### src/rtl/adc_spi_capture_pkg.sv
// -----------------------------------------------------------------------------
// adc_pkg
// Shared definitions for the ADC SPI capture block: FSM state encoding,
// default timing constants and a small counter-width helper.
// No ports (package).
// -----------------------------------------------------------------------------
package adc_pkg;

    // FSM state encoding
    typedef logic [2:0] state_t;

    localparam state_t ST_IDLE  = 3'd0;
    localparam state_t ST_SETUP = 3'd1;
    localparam state_t ST_SHIFT = 3'd2;
    localparam state_t ST_DONE  = 3'd3;
    localparam state_t ST_QUIET = 3'd4;

    // Default timing, in clk_out cycles
    localparam int DEF_DATA_WIDTH      = 16;
    localparam int DEF_SCLK_HALF       = 2;
    localparam int DEF_CS_SETUP_CYCLES = 2;
    localparam int DEF_CS_HIGH_CYCLES  = 4;

    // Width of a counter that must hold values 0..n-1; never narrower than 1 bit
    function automatic int cnt_width(input int n);
        if (n > 1) begin
            cnt_width = $clog2(n);
        end else begin
            cnt_width = 1;
        end
    endfunction

endpackage : adc_pkg

### src/rtl/adc_spi_capture_if.sv
// -----------------------------------------------------------------------------
// adc_spi_capture_if
// Bundles the request/strobe side toward the FIR filter and the serial pins
// toward the ADC.
//   sample_req      - single-cycle conversion request
//   adc_sdo         - ADC serial data, MSB first
//   adc_cs_n        - ADC chip select, active low
//   adc_sclk        - ADC serial clock, idles low
//   filter_data_out - last captured sample, held between conversions
//   filter_enable   - one-cycle strobe marking a new filter_data_out
//   busy            - conversion in progress (state != IDLE)
//   overrun         - sticky: a request arrived while busy
// Modports: slave = capture block, master = its environment.
// -----------------------------------------------------------------------------
interface adc_spi_capture_if #(
    parameter int DATA_WIDTH = 16
) ();

    logic                  sample_req;
    logic                  adc_sdo;
    logic                  adc_cs_n;
    logic                  adc_sclk;
    logic [DATA_WIDTH-1:0] filter_data_out;
    logic                  filter_enable;
    logic                  busy;
    logic                  overrun;

    modport slave (
        input  sample_req,
        input  adc_sdo,
        output adc_cs_n,
        output adc_sclk,
        output filter_data_out,
        output filter_enable,
        output busy,
        output overrun
    );

    modport master (
        output sample_req,
        output adc_sdo,
        input  adc_cs_n,
        input  adc_sclk,
        input  filter_data_out,
        input  filter_enable,
        input  busy,
        input  overrun
    );

endinterface : adc_spi_capture_if

### src/rtl/adc_spi_capture_sclk_edge_gen.sv
// -----------------------------------------------------------------------------
// sclk_edge_gen
// Divides clk_out down to the ADC serial clock. While enabled, sclk toggles
// every SCLK_HALF cycles starting from low. sclk_rise / sclk_fall are high in
// the cycle whose closing clk_out edge drives sclk high / low, so the parent
// can act on exactly that edge. When disabled the divider sits at low/idle.
//   clk_out   - system clock
//   reset     - synchronous, active-high
//   enable    - run the divider
//   sclk      - registered serial clock
//   sclk_rise - next edge drives sclk high
//   sclk_fall - next edge drives sclk low
// -----------------------------------------------------------------------------
module sclk_edge_gen
    import adc_pkg::*;
#(
    parameter int SCLK_HALF = DEF_SCLK_HALF
) (
    input  logic clk_out,
    input  logic reset,
    input  logic enable,
    output logic sclk,
    output logic sclk_rise,
    output logic sclk_fall
);

    localparam int               CNT_W    = cnt_width(SCLK_HALF);
    localparam logic [CNT_W-1:0] CNT_LAST = CNT_W'(SCLK_HALF - 1);

    logic [CNT_W-1:0] div_cnt_r;
    logic             sclk_r;
    logic             wrap_s;

    // Half-period boundary detect and edge strobes
    always_comb begin
        wrap_s = 1'b0;
        if (enable && (div_cnt_r == CNT_LAST)) begin
            wrap_s = 1'b1;
        end else begin
            wrap_s = 1'b0;
        end
    end

    assign sclk_rise = wrap_s & ~sclk_r;
    assign sclk_fall = wrap_s &  sclk_r;
    assign sclk      = sclk_r;

    // Divide counter and sclk toggle register
    always_ff @(posedge clk_out) begin
        if (reset || !enable) begin
            div_cnt_r <= '0;
            sclk_r    <= 1'b0;
        end else if (wrap_s) begin
            div_cnt_r <= '0;
            sclk_r    <= ~sclk_r;
        end else begin
            div_cnt_r <= div_cnt_r + CNT_W'(1);
        end
    end

endmodule : sclk_edge_gen

### src/rtl/adc_spi_capture.sv
// -----------------------------------------------------------------------------
// adc_spi_capture
// Reads one DATA_WIDTH-bit sample MSB-first from a serial ADC per request and
// hands it to the FIR filter as a data/strobe pair.
//   clk_out - system clock, rising edge
//   reset   - synchronous, active-high
//   bus     - adc_spi_capture_if.slave (request, ADC pins, filter outputs)
// All outputs are registered. Output registers are loaded from the decoded
// next state, so cs_n/busy/filter_enable change on the same edge as the state.
// -----------------------------------------------------------------------------
module adc_spi_capture
    import adc_pkg::*;
#(
    parameter int DATA_WIDTH      = DEF_DATA_WIDTH,
    parameter int SCLK_HALF       = DEF_SCLK_HALF,
    parameter int CS_SETUP_CYCLES = DEF_CS_SETUP_CYCLES,
    parameter int CS_HIGH_CYCLES  = DEF_CS_HIGH_CYCLES
) (
    input  logic              clk_out,
    input  logic              reset,
    adc_spi_capture_if.slave  bus
);

    localparam int TMR_W = cnt_width((CS_SETUP_CYCLES > CS_HIGH_CYCLES) ?
                                     CS_SETUP_CYCLES : CS_HIGH_CYCLES);
    localparam int BIT_W = cnt_width(DATA_WIDTH);

    // Last timer value of SETUP, and of QUIET (QUIET is CS_HIGH_CYCLES-1 long)
    localparam logic [TMR_W-1:0] SETUP_LAST = TMR_W'(CS_SETUP_CYCLES - 1);
    localparam logic [TMR_W-1:0] QUIET_LAST = TMR_W'((CS_HIGH_CYCLES >= 2) ?
                                                     (CS_HIGH_CYCLES - 2) : 0);
    localparam logic [BIT_W-1:0] BIT_LAST   = BIT_W'(DATA_WIDTH - 1);

    state_t                state_r;
    state_t                next_state_s;
    logic [TMR_W-1:0]      timer_r;
    logic [BIT_W-1:0]      bit_cnt_r;
    logic [DATA_WIDTH-1:0] shift_r;

    logic                  cs_n_r;
    logic [DATA_WIDTH-1:0] data_r;
    logic                  fen_r;
    logic                  busy_r;
    logic                  overrun_r;

    logic                  cs_n_next_s;
    logic                  fen_next_s;
    logic                  busy_next_s;

    logic                  sclk_s;
    logic                  sclk_rise_s;
    logic                  sclk_fall_s;
    logic                  sclk_en_s;

    assign sclk_en_s = (state_r == ST_SHIFT);

    sclk_edge_gen #(
        .SCLK_HALF (SCLK_HALF)
    ) u_sclk_edge_gen (
        .clk_out   (clk_out),
        .reset     (reset),
        .enable    (sclk_en_s),
        .sclk      (sclk_s),
        .sclk_rise (sclk_rise_s),
        .sclk_fall (sclk_fall_s)
    );

    // FSM state register
    always_ff @(posedge clk_out) begin
        if (reset) begin
            state_r <= ST_IDLE;
        end else begin
            state_r <= next_state_s;
        end
    end

    // FSM next-state decode
    always_comb begin
        next_state_s = state_r;
        case (state_r)
            ST_IDLE: begin
                if (bus.sample_req) begin
                    next_state_s = ST_SETUP;
                end else begin
                    next_state_s = ST_IDLE;
                end
            end
            ST_SETUP: begin
                if (timer_r == SETUP_LAST) begin
                    next_state_s = ST_SHIFT;
                end else begin
                    next_state_s = ST_SETUP;
                end
            end
            ST_SHIFT: begin
                // the final falling sclk edge closes the frame
                if (sclk_fall_s && (bit_cnt_r == BIT_LAST)) begin
                    next_state_s = ST_DONE;
                end else begin
                    next_state_s = ST_SHIFT;
                end
            end
            ST_DONE: begin
                // DONE itself counts toward the cs_n high time
                if (CS_HIGH_CYCLES <= 1) begin
                    next_state_s = ST_IDLE;
                end else begin
                    next_state_s = ST_QUIET;
                end
            end
            ST_QUIET: begin
                if (timer_r == QUIET_LAST) begin
                    next_state_s = ST_IDLE;
                end else begin
                    next_state_s = ST_QUIET;
                end
            end
            default: begin
                next_state_s = ST_IDLE;
            end
        endcase
    end

    // FSM output decode from the state being entered
    always_comb begin
        cs_n_next_s = 1'b1;
        fen_next_s  = 1'b0;
        busy_next_s = 1'b0;
        case (next_state_s)
            ST_IDLE: begin
                cs_n_next_s = 1'b1;
                busy_next_s = 1'b0;
            end
            ST_SETUP, ST_SHIFT: begin
                cs_n_next_s = 1'b0;
                busy_next_s = 1'b1;
            end
            ST_DONE: begin
                cs_n_next_s = 1'b1;
                fen_next_s  = 1'b1;
                busy_next_s = 1'b1;
            end
            ST_QUIET: begin
                cs_n_next_s = 1'b1;
                busy_next_s = 1'b1;
            end
            default: begin
                cs_n_next_s = 1'b1;
                fen_next_s  = 1'b0;
                busy_next_s = 1'b0;
            end
        endcase
    end

    // Phase timer for SETUP and QUIET; restarts on every state change
    always_ff @(posedge clk_out) begin
        if (reset) begin
            timer_r <= '0;
        end else if (next_state_s != state_r) begin
            timer_r <= '0;
        end else if ((state_r == ST_SETUP) || (state_r == ST_QUIET)) begin
            timer_r <= timer_r + TMR_W'(1);
        end
    end

    // Falling-edge bit counter and MSB-first shift register
    always_ff @(posedge clk_out) begin
        if (reset) begin
            bit_cnt_r <= '0;
            shift_r   <= '0;
        end else begin
            if (next_state_s != ST_SHIFT) begin
                bit_cnt_r <= '0;
            end else if (sclk_fall_s) begin
                bit_cnt_r <= bit_cnt_r + BIT_W'(1);
            end
            if (sclk_rise_s) begin
                shift_r <= {shift_r[DATA_WIDTH-2:0], bus.adc_sdo};
            end
        end
    end

    // Registered outputs
    always_ff @(posedge clk_out) begin
        if (reset) begin
            cs_n_r    <= 1'b1;
            data_r    <= '0;
            fen_r     <= 1'b0;
            busy_r    <= 1'b0;
            overrun_r <= 1'b0;
        end else begin
            cs_n_r <= cs_n_next_s;
            fen_r  <= fen_next_s;
            busy_r <= busy_next_s;
            if (fen_next_s) begin
                data_r <= shift_r;
            end
            // requests outside IDLE are dropped and flagged until reset
            if (bus.sample_req && (state_r != ST_IDLE)) begin
                overrun_r <= 1'b1;
            end
        end
    end

    assign bus.adc_cs_n        = cs_n_r;
    assign bus.adc_sclk        = sclk_s;
    assign bus.filter_data_out = data_r;
    assign bus.filter_enable   = fen_r;
    assign bus.busy            = busy_r;
    assign bus.overrun         = overrun_r;

endmodule : adc_spi_capture

### src/flat_wrapper.sv
// flat-port wrapper written by rule: the top's interface ports become plain ports
module adc_spi_capture_flat import adc_pkg::*;
#(
    parameter int DATA_WIDTH      = DEF_DATA_WIDTH,
    parameter int SCLK_HALF       = DEF_SCLK_HALF,
    parameter int CS_SETUP_CYCLES = DEF_CS_SETUP_CYCLES,
    parameter int CS_HIGH_CYCLES  = DEF_CS_HIGH_CYCLES
)
  (clk_out, reset, bus_sample_req, bus_adc_sdo, bus_adc_cs_n, bus_adc_sclk, bus_filter_data_out, bus_filter_enable, bus_busy, bus_overrun);
  adc_spi_capture_if #(.DATA_WIDTH(DATA_WIDTH)) bus_i ();
  input  logic clk_out;
  input  logic reset;
  input wire logic [$bits(bus_i.sample_req)-1:0] bus_sample_req;
  input wire logic [$bits(bus_i.adc_sdo)-1:0] bus_adc_sdo;
  output wire logic [$bits(bus_i.adc_cs_n)-1:0] bus_adc_cs_n;
  output wire logic [$bits(bus_i.adc_sclk)-1:0] bus_adc_sclk;
  output wire logic [$bits(bus_i.filter_data_out)-1:0] bus_filter_data_out;
  output wire logic [$bits(bus_i.filter_enable)-1:0] bus_filter_enable;
  output wire logic [$bits(bus_i.busy)-1:0] bus_busy;
  output wire logic [$bits(bus_i.overrun)-1:0] bus_overrun;
  assign bus_i.sample_req = bus_sample_req;
  assign bus_i.adc_sdo = bus_adc_sdo;
  assign bus_adc_cs_n = bus_i.adc_cs_n;
  assign bus_adc_sclk = bus_i.adc_sclk;
  assign bus_filter_data_out = bus_i.filter_data_out;
  assign bus_filter_enable = bus_i.filter_enable;
  assign bus_busy = bus_i.busy;
  assign bus_overrun = bus_i.overrun;
  adc_spi_capture #(.DATA_WIDTH(DATA_WIDTH), .SCLK_HALF(SCLK_HALF), .CS_SETUP_CYCLES(CS_SETUP_CYCLES), .CS_HIGH_CYCLES(CS_HIGH_CYCLES)) u_core (.clk_out(clk_out), .reset(reset), .bus(bus_i));
endmodule
### config.mk
export PLATFORM = ihp-sg13g2
export DESIGN_NAME = adc_spi_capture_flat
export DESIGN_NICKNAME = d
export VERILOG_FILES = /design/src/rtl/adc_spi_capture_pkg.sv /design/src/rtl/adc_spi_capture_if.sv /design/src/rtl/adc_spi_capture_sclk_edge_gen.sv /design/src/rtl/adc_spi_capture.sv /design/src/flat_wrapper.sv
export SDC_FILE = /design/constraint.sdc
export NUM_CORES = 1
export LEC_CHECK = 0
export BUFFER_PORTS_ARGS = -buffer_cell sg13g2_buf_1
export CAP_MARGIN = 20
export CORE_ASPECT_RATIO = 0.9
export CORE_UTILIZATION = 29
export CTS_CLUSTER_SIZE = 8
export DETAILED_ROUTE_END_ITERATION = 10
export PLACE_DENSITY = 0.52
export SLEW_MARGIN = 40
export SYNTH_ARGS = -nofsm -noshare
export SYNTH_HDL_FRONTEND = slang
export SYNTH_SLANG_ARGS = --single-unit
### constraint.sdc
create_clock -name clk_out -period 1.5 [get_ports clk_out]
set_input_delay 0.3 -clock clk_out [delete_from_list [all_inputs] [get_ports clk_out]]
set_output_delay 0.3 -clock clk_out [all_outputs]
set_load 0.02 [all_outputs]
==> results.json, run 1 <==
{
  "result_of_the_run": "completed",
  "grt_pass1_vias": 1693,
  "tightest_pin_transition_ns": 0.3784,
  "critical-path-slowest-cell": "dfrbpq_1",
  "die_area_um2": 22990,
  "avgRoutedWirePerCell_um": 20.03,
  "routed_wirelength_mm": 6.129,
  "fin_nets": 311,
  "placementRows": 28,
  "cts_root_buf": "buf_4",
  "timing.critical_path.slowest_cell_delay_ns": 0.25,
  "synth_top_cell_area_share_pct": 58.43,
  "grt_usage_pct": 3.904,
  "final-max-slew-violation-count": 0,
  "cts.reportedPaths.clkPinSlew_ns": 0.05,
  "cts_buffer_count": 9,
  "critical_path_arrival_ns": 1.30,
  "synth_area_leader_cell": "dfrbpq_1",
  "place.detailed.hpwl_mm": 4.670,
  "finalCritPeriodShare_pct": 79.29,
  "cts_tree": "done",
  "drt_iter0_drc": 69,
  "timing.fmax_mhz": 840.8,
  "grt_residual_overflow": 0,
  "setup.worst_path.start": "u_core.state_r[1]$_SDFF_PP0_",
  "globalplace.congestion": 0.4565,
  "whs_ns": 0.2356,
  "antenna_found_initial": 0,
  "io_buffer_count": 24,
  "tmin_final_ns": 1.189,
  "reg2reg_to": "u_core.bus.filter_data_out[8]$_SDFFE_PP0P_",
  "mappedNetlistArea_um2": 3941,
  "worst_r2r_startpoint": "u_core.state_r[1]$_SDFF_PP0_",
  "ys_ff_latch": 47,
  "setup_tns_ns": 0,
  "tap-cell-count": 0,
  "worst_hold_class": "in2reg",
  "power.leakage_nw": 529.3,
  "relSlewSlack_pct": 84.91,
  "remaining_drc_errors": 0,
  "crit_path_frequent_cell": "buf_1",
  "die_width_um": 157.9,
  "fin_ws_ns": 0.3106,
  "syn_avg_cell_area_um2": 18.08,
  "post_synth_main_area_contributors": "dfrbpq_1 (58%), nand2_1 (10%), a21oi_1 (5.8%), a21oi_2 (4.1%), nand2_2 (2.8%)",
  "insertedDiodeCount": 0,
  "cap_viol_max_count": 0,
  "cts_post_setup_buffers_inserted": 0,
  "setup-violations-final": 0,
  "ir_drop_uv": 4732,
  "cpLargestDelayFamily": "simple AND/OR/NAND/NOR gates",
  "path_cells": "nor2b_2 -> nand4_1 -> buf_1 -> buf_1 -> nand2_1 -> a21oi_1",
  "drt-vias-per-instance": 5.121,
  "power_density_over_cell_area_nw_per_um2": 500.5,
  "final.setup_skew_ns": 0.004633,
  "worstRegToRegCells": 6,
  "rsz_0062_raised_after_global_routing": "false",
  "hold_path_end": "u_core.shift_r[0]$_SDFFE_PP0P_",
  "post_cts.resized_instances": 0,
  "clk-insertion-delay-late_ns": 0.23,
  "fp.dieH_um": 145.6,
  "floorplan.initialDensity_pct": 30.42,
  "first_pass_iters": 4,
  "drv_fanout": 0,
  "vias": 1567,
  "syn-instance-count": 218,
  "design.core.area_um2": 12950,
  "worst-setup-path-type": "reg2reg",
  "critPathRequiredTime_ns": 1.61,
  "area_growth_syn_to_layout_pct": 15.98,
  "hold_path_startpoint": "bus_adc_sdo",
  "antenna_left": 0,
  "launching_element_type_of_the_critical_path": "flip-flop",
  "critPathBufInv": 2,
  "global_route_wire_length_before_repair_mm": 9.986,
  "boundaryPins": 25,
  "dp_worst_slack_ns": 0.3161,
  "post_cts_hold_buffer_count": 0,
  "synth_sequential_area_ratio_pct": 58.43,
  "largest_net_degree_at_the_start_of_global_routing": 9,
  "min_path_cells": 3,
  "ys.warnings.count": 1,
  "critical_path.endpoint_type": "flip-flop",
  "layout.filler_cells": 874,
  "ff2ff_setup_slack_ns": 0.31,
  "cts_max_level": 3,
  "layout-drive-gt1-share_pct": 12.09,
  "cts.path.max_buffers": 2,
  "cts_sinks": 47,
  "report.final.hold_viol_count": 0,
  "crit_fanout": 8,
  "synthDistinctLibCells": 31
}
Yosys cell counts, drive strengths merged:
cell type  number
nand3b          3
nand2          66
nor2           12
buf            12
a22oi           1
tiehi           1
o21ai           2
nor2b           2
a221oi          1
xor2            2
nand2b          5
and2            4
nor3            1
and4            1
a21oi          36
nor4            1
or2             2
and3            2
nand4           4
dfrbpq         47
nand3           7
inv             3
xnor2           2
or3             1
how the worst max path moves through the flow:
stage / endpoint / slack, ns / depth (start not counted)
after detailed placement: u_core.bus.filter_data_out[8]$_SDFFE_PP0P_ / 0.32 / 6
after CTS: u_core.bus.filter_data_out[0]$_SDFFE_PP0P_ / 0.30 / 5
final: u_core.bus.filter_data_out[8]$_SDFFE_PP0P_ / 0.31 / 6
after floorplan: u_core.bus.filter_data_out[15]$_SDFFE_PP0P_ / 0.47 / 6
after global placement: u_core.bus.filter_data_out[0]$_SDFFE_PP0P_ / 0.33 / 6
after global routing: u_core.bus.filter_data_out[8]$_SDFFE_PP0P_ / 0.15 / 6
routing by layer:
layer	vias up	track usage [%]	wire [µm]	share of wire (%)
Metal4	0	0	79	1.3
Metal3	13	6.877	2851	47
Metal5	-	0	0	0
Metal1	894	-	-	-
Metal2	660	8.901	3198	52
cell families (layout without fill, tap and decap cells):
logic type	Yosys count	count (layout)	synth area share, %
simple gates	111	111	24.45
flops	47	47	58.43
compound gates	40	40	10.91
buf+inv	15	57	4.558
xor+xnor	4	4	1.473
other cells	1	47	0.1842
area by class of cell:
type	count	area, µm²	share of cell area, %
Clock buffer	9	130.6	2.858
Clock inverter	1	5.443	0.1191
Inverter	3	16.33	0.3573
Multi-Input combinational cell	155	1452	31.76
Sequential cell	47	2302	50.38
Tie cell	47	341.1	7.463
Timing Repair Buffer	44	323.0	7.066
through the flow:
stage,cells,power (mW),cell area (µm²),util [%]
3_3_place_gp,296,1.813,4434,34.23
4_1_cts,306,2.314,4570,35.28
3_5_place_dp,296,1.813,4434,34.23
2_1_floorplan,264,1.802,4275,-
6_report,306,2.287,4570,35.28
5_1_grt,306,2.366,4570,35.28
worst min-delay path: cells and delay by family:
family / cells / cell delay [ns]
buffers and inverters: 1 / 0.05
AOI/OAI and AO/OA: 1 / 0.05
and+or+nand+nor: 1 / 0.03
state kept, by name, indices dropped and copies added, names as in the netlist:
name	count
u_core.bus.filter_data_out	16
u_core.shift_r	16
u_core.bit_cnt_r	4
u_core.state_r	3
u_core.timer_r	2
u_core.bus.adc_cs_n	1
u_core.bus.busy	1
u_core.bus.filter_enable	1
u_core.bus.overrun	1
u_core.u_sclk_edge_gen.div_cnt_r	1
u_core.u_sclk_edge_gen.sclk	1
layout by cell type, fill, tap and decap left out, types with 2 or more instances in the layout:
cell      instances
nand2_1          56
tiehi            47
buf_4             9
xor2_1            2
nor2b_2           2
nand3b_1          3
a21oi_1          25
o21ai_1           2
dfrbpq_1         47
buf_1            42
nor2_1           12
nand4_1           4
inv_1             4
a21oi_2          11
nand3_1           7
and2_1            4
nand2_2          10
xnor2_1           2
buf_2             2
and3_1            2
nand2b_1          4
report_power, final:
group | total (mW) | switching, mW | internal, mW
Sequential | 1.71 | 0.00666 | 1.71
Clock | 0.497 | 0.274 | 0.223
Combinational | 0.0783 | 0.0535 | 0.0248
No activity file was read; power rests on OpenSTA's default activity.
==> run 2, diff against run 1 <==
--- a/config.mk
+++ b/config.mk
@@ -5,6 +5,7 @@
 export SDC_FILE = /design/constraint.sdc
 export NUM_CORES = 1
 export LEC_CHECK = 0
+export ABC_AREA = 1
 export BUFFER_PORTS_ARGS = -buffer_cell sg13g2_buf_1
 export CAP_MARGIN = 20
 export CORE_ASPECT_RATIO = 0.9
==> constraint.sdc (replaced) <==
create_clock -name clk_out -period 1.2 [get_ports clk_out]
set_input_delay 0.24 -clock clk_out [delete_from_list [all_inputs] [get_ports clk_out]]
set_output_delay 0.24 -clock clk_out [all_outputs]
set_load 0.02 [all_outputs]
==> results.json, run 2 <==
{
  "final.setup_skew_ns": 0.007504,
  "syn-instance-count": 208,
  "groute.layer.metal2.usage_pct": 9.659,
  "synthTopCellsByCount": "dfrbpq_1 (47), a21oi_1 (34), o21ai_1 (32), inv_1 (24), nor2_1 (19)",
  "remaining_drc_errors": 0,
  "floorplan.initialDensity_pct": 29.60,
  "antenna_found_initial": 0,
  "layout_commonest_cell": "tiehi",
  "drt_iter0_drc": 91,
  "launching_element_type_of_the_critical_path": "flip-flop",
  "cts_sinks": 47,
  "critical_path.endpoint_type": "flip-flop",
  "cts.reportedPaths.clkPinSlew_ns": 0.05,
  "gr-usage-metal4_pct": 0,
  "cts_buffer_count": 9,
  "layout.filler_cells": 845,
  "fin_nets": 303,
  "grt.busiest_layer": "Metal2",
  "dp_worst_slack_ns": 0.05951,
  "worst_r2r_startpoint": "u_core.state_r[2]$_SDFF_PP0_",
  "first_pass_iters": 4,
  "gr-usage-metal3_pct": 5.612,
  "synth_area_leader_cell": "dfrbpq_1",
  "grt_pass1_vias": 1566,
  "mostFrequentLayoutCells": "tiehi (47), dfrbpq_1 (45), a21oi_1 (34), buf_1 (34), o21ai_1 (32)",
  "die_area_um2": 21960,
  "vias": 1486,
  "cts.path.max_buffers": 2,
  "fp.dieH_um": 142.4,
  "tap-cell-count": 0,
  "cap_viol_max_count": 0,
  "ir_drop_uv": 6452,
  "post_synth_main_area_contributors": "dfrbpq_1 (62%), a21oi_1 (8.3%), o21ai_1 (7.8%), nor2_1 (3.7%), inv_1 (3.5%)",
  "rsz_0062_raised_after_global_routing": "true",
  "area_growth_syn_to_layout_pct": 19.49,
  "worst-setup-path-type": "reg2reg",
  "crit_fanout": 7,
  "result_of_the_run": "completed",
  "drv_fanout": 0,
  "fin_ws_ns": 0.09641,
  "timing.fmax_mhz": 906.1,
  "synthDistinctLibCells": 26,
  "relSlewSlack_pct": 92.96,
  "power_density_over_cell_area_nw_per_um2": 644.9,
  "synth_sequential_area_ratio_pct": 61.99,
  "min_path_cells": 3,
  "global_route_wire_length_before_repair_mm": 8.964,
  "clk-insertion-delay-late_ns": 0.23,
  "die_width_um": 154.3,
  "largest_net_degree_at_the_start_of_global_routing": 9,
  "syn_avg_cell_area_um2": 17.86,
  "ff2ff_setup_slack_ns": 0.1,
  "place.detailed.hpwl_mm": 4.074,
  "ys.warnings.count": 1,
  "cts_tree": "done",
  "critPathRequiredTime_ns": 1.31,
  "insertedDiodeCount": 0,
  "layout-drive-gt1-share_pct": 10.07,
  "routed_wirelength_mm": 5.424,
  "final-max-slew-violation-count": 0,
  "critical_path_arrival_ns": 1.21,
  "synth_top_cell_area_share_pct": 61.99,
  "finalInstanceArea_um2": 4438,
  "power.leakage_nw": 513.8,
  "avgRoutedWirePerCell_um": 18.20,
  "grt_usage_pct": 3.685,
  "finalCritPeriodShare_pct": 91.97,
  "globalplace.congestion": 0.4605,
  "boundaryPins": 25,
  "antenna_left": 0,
  "ys_ff_latch": 47,
  "placementRows": 28,
  "worst_hold_class": "in2reg",
  "hold_path_startpoint": "bus_sample_req",
  "hold_path_end": "u_core.bus.overrun$_SDFFE_PP0P_",
  "tightest_pin_transition_ns": 0.1766,
  "tmin_final_ns": 1.104,
  "cts_root_buf": "buf_4",
  "reg2reg_to": "u_core.bus.filter_data_out[12]$_SDFFE_PP0P_",
  "setup-violations-final": 0,
  "placed_cell_area_um2": 4249,
  "synth_ff_type": "dfrbpq_1",
  "design.core.area_um2": 12550,
  "yosys.cell_count.top_type": "dfrbpq_1",
  "io_buffer_count": 24,
  "drt-vias-per-instance": 4.987,
  "grt_residual_overflow": 0,
  "mappedNetlistArea_um2": 3714,
  "worstRegToRegCells": 8,
  "report.final.hold_viol_count": 0,
  "cts_max_level": 3
}
==> run 2: cell count changes in the layout (fill, tap and decap cells not counted), moves of 8 or more <==
| cell | delta |
|---|---|
| a21oi_1 | +9 |
| a21oi_2 | -9 |
| buf_1 | -8 |
| inv_1 | +21 |
| nand2_1 | -48 |
| nand2_2 | -8 |
| o21ai_1 | +30 |
==> run 2: area by class of cell <==
| type | count | area [µm²] | share of cell area [%] |
|---|---|---|---|
| flip-flops and latches | 47 | 2306 | 51.96 |
| multi-input cells | 123 | 1103 | 24.86 |
| repair buffers | 44 | 384.7 | 8.667 |
| tie cells | 47 | 341.1 | 7.686 |
| inverters | 27 | 166.9 | 3.761 |
| clock buffers | 9 | 130.6 | 2.944 |
| clock inverters | 1 | 5.443 | 0.1226 |
==> run 2: power breakdown <==
part | switching (mW) | internal, mW | total [mW]
sequential | 0.00763 | 2.13 | 2.14
combinational | 0.0735 | 0.0320 | 0.106
clock | 0.335 | 0.278 | 0.614
total | 0.417 | 2.44 | 2.86
==> run 2: critical path, stage by stage, from the launching register on <==
cell	delay [ns]
dfrbpq_2	0.22
inv_8	0.03
nand2_2	0.05
nor3_2	0.14
nand3_1	0.17
inv_4	0.09
buf_4	0.12
o21ai_1	0.07
a21oi_1	0.07
==> run 2: layer usage <==
layer,vias to the layer above,routed length (µm)
Metal3,8,2336
Metal2,618,3061
Metal4,0,26
Metal1,860,-
Metal5,-,0
==> run 2: kinds of logic (layout without fill, tap and decap cells) <==
| group | Yosys count | count (layout) | share of synthesized area, % |
|---|---|---|---|
| compound gates | 69 | 69 | 17.20 |
| xor+xnor | 2 | 2 | 0.7816 |
| buf+inv | 37 | 81 | 8.207 |
| flops | 47 | 47 | 61.99 |
| other cells | 1 | 47 | 0.1954 |
| simple gates | 52 | 52 | 11.63 |
==> run 2: how the worst max path moves through the flow <==
stage	from	endpoint	slack, ns
after floorplan	u_core.state_r[2]$_SDFF_PP0_	u_core.bus.filter_data_out[15]$_SDFFE_PP0P_	0.18
after global placement	u_core.state_r[0]$_SDFF_PP0_	u_core.bit_cnt_r[0]$_SDFFE_PP0P_	0.08
after detailed placement	u_core.state_r[2]$_SDFF_PP0_	u_core.bus.filter_data_out[11]$_SDFFE_PP0P_	0.06
after CTS	u_core.state_r[2]$_SDFF_PP0_	u_core.bus.filter_data_out[11]$_SDFFE_PP0P_	0.03
after global routing	u_core.state_r[2]$_SDFF_PP0_	u_core.bus.filter_data_out[13]$_SDFFE_PP0P_	-0.02
final	u_core.state_r[2]$_SDFF_PP0_	u_core.bus.filter_data_out[12]$_SDFFE_PP0P_	0.1
==> run 2: what timing repair did <==
item | 4_1_cts | 5_1_grt
gates resized for setup | 0 | 10
setup endpoints to repair | 0 | 21
setup buffers | 0 | 2
hold endpoints to repair | 0 | 0
hold buffers | 0 | 0
==> run 2: through the flow <==
stage	util (%)	std cells	hold WS [ns]	setup TNS [ns]	total power [mW]
final	35.37	298	0.1966	0	2.862
after global routing	35.37	298	0.1718	-0.04037	2.969
after CTS	34.95	296	0.1842	0	2.892
after detailed placement	33.86	286	0.2441	0	2.275
after global placement	33.86	286	0.2427	0	2.275
after floorplan	-	254	0.2311	0	2.245
